## src/rtl/serial_subtractor.sv

```systemverilog
// serial_subtractor: bit-serial a - b, LSB first, one difference/borrow cell plus a borrow flop
module serial_subtractor #(
  parameter int W = 8
) (
  input  logic         clk,
  input  logic         rst,
  input  logic         start,
  input  logic [W-1:0] a,
  input  logic [W-1:0] b,
  output logic         busy,
  output logic         done,
  output logic [W-1:0] diff,
  output logic         bout
);
  localparam int CW = $clog2(W);
  typedef enum logic [1:0] {IDLE, SHIFT, DONE} state_t;
  state_t        state;
  logic [W-1:0]  ra, rb, rd;
  logic [CW-1:0] cnt;
  logic          br;
  logic          d, br_n;
  assign d    = ra[0] ^ rb[0] ^ br;
  assign br_n = (~ra[0] & rb[0]) | (~(ra[0] ^ rb[0]) & br);
  always_ff @(posedge clk or posedge rst) begin
    if (rst) begin
      state <= IDLE;
      busy  <= 1'b0;
      done  <= 1'b0;
      diff  <= '0;
      bout  <= 1'b0;
      ra    <= '0;
      rb    <= '0;
      rd    <= '0;
      cnt   <= '0;
      br    <= 1'b0;
    end else begin
      case (state)
        IDLE: if (start) begin
          ra    <= a;
          rb    <= b;
          br    <= 1'b0;
          cnt   <= '0;
          busy  <= 1'b1;
          state <= SHIFT;
        end
        SHIFT: begin
          ra  <= ra >> 1;
          rb  <= rb >> 1;
          rd  <= {d, rd[W-1:1]};
          br  <= br_n;
          cnt <= cnt + CW'(1);
          if (cnt == CW'(W - 1)) begin
            diff  <= {d, rd[W-1:1]};
            bout  <= br_n;
            done  <= 1'b1;
            state <= DONE;
          end
        end
        DONE: begin
          done  <= 1'b0;
          busy  <= 1'b0;
          state <= IDLE;
        end
        default: state <= IDLE;
      endcase
    end
  end
endmodule
```

## config.mk

```make
export PLATFORM = ihp-sg13g2
export DESIGN_NAME = serial_subtractor
export DESIGN_NICKNAME = d
export VERILOG_FILES = /design/src/rtl/serial_subtractor.sv
export SDC_FILE = /design/constraint.sdc
export NUM_CORES = 1
export LEC_CHECK = 0
export BUFFER_PORTS_ARGS = -buffer_cell sg13g2_buf_4
export CAP_MARGIN = 20
export CORE_MARGIN = 24
export CORE_UTILIZATION = 40
export DETAILED_ROUTE_END_ITERATION = 7
export PLACE_DENSITY = 0.65
export SETUP_SLACK_MARGIN = 0.3
export SYNTH_ARGS = -nofsm -noshare
export SYNTH_HDL_FRONTEND = slang
export SYNTH_SLANG_ARGS = --single-unit
export TNS_END_PERCENT = 50
```

## constraint.sdc

```tcl
create_clock -name clk -period 0.9 [get_ports clk]
set_input_delay 0.045 -clock clk [delete_from_list [all_inputs] [get_ports clk]]
set_output_delay 0.045 -clock clk [all_outputs]
set_load 0.01 [all_outputs]
```

==> results.tsv, run 1 <==
metric	value	unit
status	finished, final reports clean	
hold_ws	0.0448	ns
drive_gt1_share	37.9	%
path_class	reg -> reg	
ff2ff_setup_slack	0.03	ns
crit_fanout	8	
fin_setup_tns	0	ns
port_buffers	29	
required	1.01	ns
critPathArrivalTime	0.98	ns
dr_wl_metal3	2400	um
place_congestion	0.497	
synth_cells	132	
relSlewSlack	89.8	%
power_density	1650	nW/um^2
fmax	1150	MHz
diodes	0	
stdcell_count	203	
worstHoldStart	b[7]	
post_drt_via_cell_ratio	5.76	
rsz0062_at_grt	yes	
synth_top_area_share	60.0	%
grt_pass1_wl	8470	um
die_h	138	um
initialDrtViolationCount	90	
ir_drop	13500	uV
gr-usage-all-layers	4.08	%
mappedNetlistArea	3260	sq um
metal2_length	3080	um
ys_types	21	
finalCriticalPeriod	0.870	ns
hold_class	in -> reg	
first_global_vias	1291	
ys_ff_latch	40	
crit_path_start	cnt[2]$_DFFE_PP0P_	
most-common-layout-cells	mux2_1, buf_4, dfrbpq_1, buf_1	
drtAntennaViolNets	0	
numCtsBuffers	9	
drv_fanout	0	
end_kind	flip-flop	
taps	0	
clockRootBuffer	buf_4	
area_delta_synth_final	31.0	%
die_w	138	um
whs_path_depth	4	
io_pins	30	
initial_utilization	41.6	%
post-route-period-util	96.6	%
dp_hpwl	4060	um
dp.cells	178	
rows	23	
antenna_found_initial	0	
clock_latency	0.23	ns
tightest_slew	0.256	ns
ys_seq_area_share	60.0	%
finClkSkew	0.00632	ns
synthTopCellsByArea	dfrbpq_1, mux2_1, buf_8, o21ai_1, a21o_1	
num_vias	1169	
finalSetupViolCount	0	
clock-sinks	40	
reg2reg_depth	5	
cts_tree	done	
wl_metal4	33	um
clockBufferDepth	2	
report.final.slew_viol_count	0	
r2r-start	cnt[2]$_DFFE_PP0P_	
htree_levels	3	
drc	0	
setup_ws	0.0305	ns
final-hold-violation-count	0	
wire_per_inst	27.1	um
pre_cts_ws	0.0123	ns
grt_max_degree	9	
leakagePower	259	nW
routed_wl	5510	um
core	7850	sq um
clk_pin_slew	0.04	ns
first_pass_iters	4	
grt-ovfl-total	0	
final_common_cell	mux2_1	
synth_fp_nets	151	
finalCoreUtilization	54.5	%
die_area	19100	sq um
yosysTopAreaCell	dfrbpq_1	
maxCapViolations	0	
syn_area_per_cell	24.7	sq um
ys_warn_count	1	
finalNetCount	224	
critPathLaunchType	flip-flop	
layout make-up:
cell class	instances	area, sq um
clock buffer	9	131
fill	412	3570
inverter	7	45.4
multi-input combinational	78	1160
sequential	40	1980
timing repair buffer	69	954
cell usage after synthesis:
library cell  count
mux2_1           44
nand3b_1          1
nand2_1           1
a21oi_1           3
buf_4             2
nand4_1           1
nor3_1            2
o21ai_1          10
nor2_1            2
buf_1             1
a21o_1            3
nor2b_1           3
or2_1             2
nor2_2            1
inv_4             1
and2_1            1
dfrbpq_1         40
nand2b_1          2
xnor2_1           2
buf_8             4
inv_1             6
where the power goes:
group | internal (W) | switching [W] | total, W
Sequential | 0.00357 | 0.000321 | 0.00389
Combinational | 0.00164 | 0.000777 | 0.00242
Clock | 0.000366 | 0.000382 | 0.000748
through the flow:
stage / area, sq um / power, W
finish: 4270 / 0.00706
global route: 4270 / 0.00741
CTS: 4090 / 0.00687
detailed placement: 3810 / 0.00594
global placement: 3800 / 0.00584
floorplan: 3270 / 0.00528
logic make-up after synthesis:
logic type	Yosys count	synth area share (%)
AO/OA/AOI/OAI	16	4.78
AND/OR/NAND/NOR	16	4.50
XOR/XNOR	2	0.889
flip-flops	40	60.0
multiplexers	44	24.5
buffers and inverters	14	5.34
worst max-delay path, cell delays in order, from the launching register on:
cell      delay (ns)
dfrbpq_2        0.19
nand4_1         0.13
or2_1           0.15
buf_8           0.10
inv_4           0.03
mux2_1          0.15
flip-flops by register name (all words and copies together) (netlist names):
name / cells
bout: 1
br: 1
busy: 1
cnt: 3
diff: 8
done: 1
ra: 8
rb: 8
rd: 7
state: 2
metal layers:
layer / track usage, % / part of all wire [%]
Metal2: 10.2 / 56
Metal3: 6.54 / 44
Metal4: 0 / 0.60
Metal5: 0 / 0
worst paths after layout:
check,end
max,diff[7]$_DFFE_PP0P_
min,rb[7]$_DFFE_PP0P_
max reg2reg,diff[7]$_DFFE_PP0P_
min reg2reg,busy$_DFFE_PP0P_
max in group asynchronous,br$_DFFE_PP0P_
min in group asynchronous,diff[7]$_DFFE_PP0P_
repair_timing:
action                                  CTS  global route
endpoints found under the setup margin   40            49
hold buffers                              0             0
pin swaps                                 4             8
gates resized for setup                   8            29
setup buffers                            11             5
Note: power is estimated with default switching activity, not from simulation.
==> inputs of run 2 (changes only) <==
- CELL_PAD_IN_SITES_DETAIL_PLACEMENT: default -> 2
- CELL_PAD_IN_SITES_GLOBAL_PLACEMENT: default -> 2
- CORE_UTILIZATION: 40 -> 37
- PLACE_DENSITY: 0.65 -> 0.79
==> run 2 against run 1 <==
Effect of this change: critical path depth is the same; the run now ends with negative setup slack unresolved; global-route usage rose by 0.54 points; die area up 5.3%; worst hold slack worse by 0.019 ns; highest routed layer unchanged; combinational power is essentially flat; total power rose by 0.38%; non-clock buffer count fell by 3; largest power group unchanged; final cell count decreased by 1.5%.
==> results.tsv, run 2 (synthesized netlist as in run 1, its figures left out) <==
metric	value	unit	change
maxCapViolations	0		unchanged
drc	0		unchanged
finalCoreUtilization	49.8	%	was 54.5%
io_pins	30		unchanged
place_congestion	0.511		was 0.497
final_common_cell	mux2_1		unchanged
dr_wl_metal3	2620	um	was 2400 um
clockBufferDepth	2		unchanged
critPathArrivalTime	1.08	ns	was 0.98 ns
gr-usage-all-layers	4.62	%	was 4.08%
antenna_found_initial	0		unchanged
path_class	reg -> reg		unchanged
grt.metal2_usage	11.9	%	was 10.2%
finClkSkew	0.00375	ns	was 0.00632 ns
port_buffers	29		unchanged
die_area	20100	sq um	was 19100 sq um
largestRegisters	diff x8, ra x8, rb x8		unchanged
clockRootBuffer	buf_4		unchanged
num_vias	1182		was 1169
tightest_slew	0.225	ns	was 0.256 ns
rows	24		was 23
hold_class	in -> reg		unchanged
routed_wl	6250	um	was 5510 um
crit_fanout	3		was 8
clock_latency	0.23	ns	about the same
htree_levels	3		unchanged
most-common-layout-cells	mux2_1, buf_4, dfrbpq_1, buf_1, dfrbpq_2		was mux2_1, buf_4, dfrbpq_1, buf_1
die_w	142	um	was 138 um
relSlewSlack	91.0	%	was 89.8%
required	1.01	ns	about the same
drv_fanout	0		unchanged
initial_utilization	38.4	%	was 41.6%
post-route-period-util	108	%	was 96.6%
numCtsBuffers	9		unchanged
area_delta_synth_final	29.5	%	was 31.0%
first_pass_iters	4		unchanged
leakagePower	299	nW	was 259 nW
status	finished with violations		was finished, final reports clean
clk_pin_slew	0.04	ns	about the same
post_drt_via_cell_ratio	5.91		was 5.76
metal4_usage	0.117	%	was 0%
drtAntennaViolNets	0		unchanged
grt-ovfl-total	0		unchanged
finalNetCount	221		was 224
grt-busiest-layer	Metal2		unchanged
final-hold-violation-count	0		unchanged
metal3_usage	7.00	%	was 6.54%
critPathLaunchType	flip-flop		unchanged
diodes	0		unchanged
ir_drop	8660	uV	was 13500 uV
dp_hpwl	4570	um	was 4060 um
violations	negative setup slack		
finalSetupViolCount	18		was 0
die_h	142	um	was 138 um
metal2_length	3540	um	was 3080 um
wire_per_inst	31.3	um	was 27.1 um
first_global_vias	1387		was 1291
cts_tree	done		unchanged
whs_path_depth	3		was 4
fmax	1030	MHz	was 1150 MHz
initialDrtViolationCount	70		was 90
rsz0062_at_grt	yes		unchanged
finalCriticalPeriod	0.972	ns	was 0.870 ns
clock-sinks	40		unchanged
wl_metal4	91	um	was 33 um
taps	0		unchanged
grt_pass1_wl	9760	um	was 8470 um
setup_ws	-0.0719	ns	was 0.0305 ns
drive_gt1_share	38.5	%	was 37.9%
grt_max_degree	9		unchanged
ff2ff_setup_slack	-0.07	ns	was 0.03 ns
reg2reg_depth	5		unchanged
core	8490	sq um	was 7850 sq um
power_density	1680	nW/um^2	was 1650 nW/um^2
hold_buffers	0		unchanged
end_kind	flip-flop		unchanged
hold_ws	0.0262	ns	was 0.0448 ns
report.final.slew_viol_count	0		unchanged
==> run 2: cell count changes in the layout (fill, tap and decap cells not counted), moves of 2 or more <==
| cell | change |
|---|---|
| nor2b_1 | -2 |
| nor2b_2 | +2 |
| nor3_1 | +2 |
| nor3_2 | -2 |
==> run 2: per-stage QoR <==
| stage | total power [W] | area, sq um | std cells | worst slack (ns) | setup TNS (ns) |
|---|---|---|---|---|---|
| floorplan | 0.00528 | 3270 | 132 | 0.00628 | 0 |
| global placement | 0.00583 | 3780 | 178 | 0.0225 | 0 |
| detailed placement | 0.00597 | 3780 | 178 | -0.0267 | -0.0835 |
| CTS | 0.00692 | 4050 | 195 | 0.0159 | 0 |
| global route | 0.00749 | 4230 | 200 | -0.105 | -1.51 |
| finish | 0.00708 | 4230 | 200 | -0.0719 | -0.399 |
==> run 2: what timing repair did <==
action	4_1_cts	5_1_grt
gates resized for setup	11	28
setup buffers	8	5
setup endpoints to repair	40	50
pin swaps	4	10
==> run 2: per-layer routing <==
layer   part of all wire (%)  up-vias
Metal1                     -      628
Metal2                    57      537
Metal3                    42       17
Metal4                   1.5        0
Metal5                     0        -
==> run 2: path summary, 6_finish.rpt <==
kind                                    start                  end
max                        cnt[0]$_DFFE_PP0P_  diff[7]$_DFFE_PP0P_
min in group asynchronous                 rst    rb[0]$_DFFE_PP0P_
max reg2reg                cnt[0]$_DFFE_PP0P_  diff[7]$_DFFE_PP0P_
max in group asynchronous                 rst     busy$_DFFE_PP0P_
min                                     start     busy$_DFFE_PP0P_
min reg2reg                  busy$_DFFE_PP0P_     busy$_DFFE_PP0P_
==> run 2: critical path, stage by stage, from the launching register on <==
cell and delay [ns]:
dfrbpq_2 0.20, nand4_1 0.16, or2_2 0.22, buf_8 0.10, inv_4 0.02, mux2_1 0.14
==> run 2: power by group <==
part	internal [W]	switching (W)
registers	0.00357	0.000329
logic	0.00161	0.000833
clock network	0.000366	0.000372
total	0.00555	0.00153
==> run 2: final cells by class <==
type	instances	area, sq um
fillers	491	4270
repair buffers	66	909
clock buffers	9	131
inverters	7	45.4
multi-input cells	78	1160
flip-flops and latches	40	1980
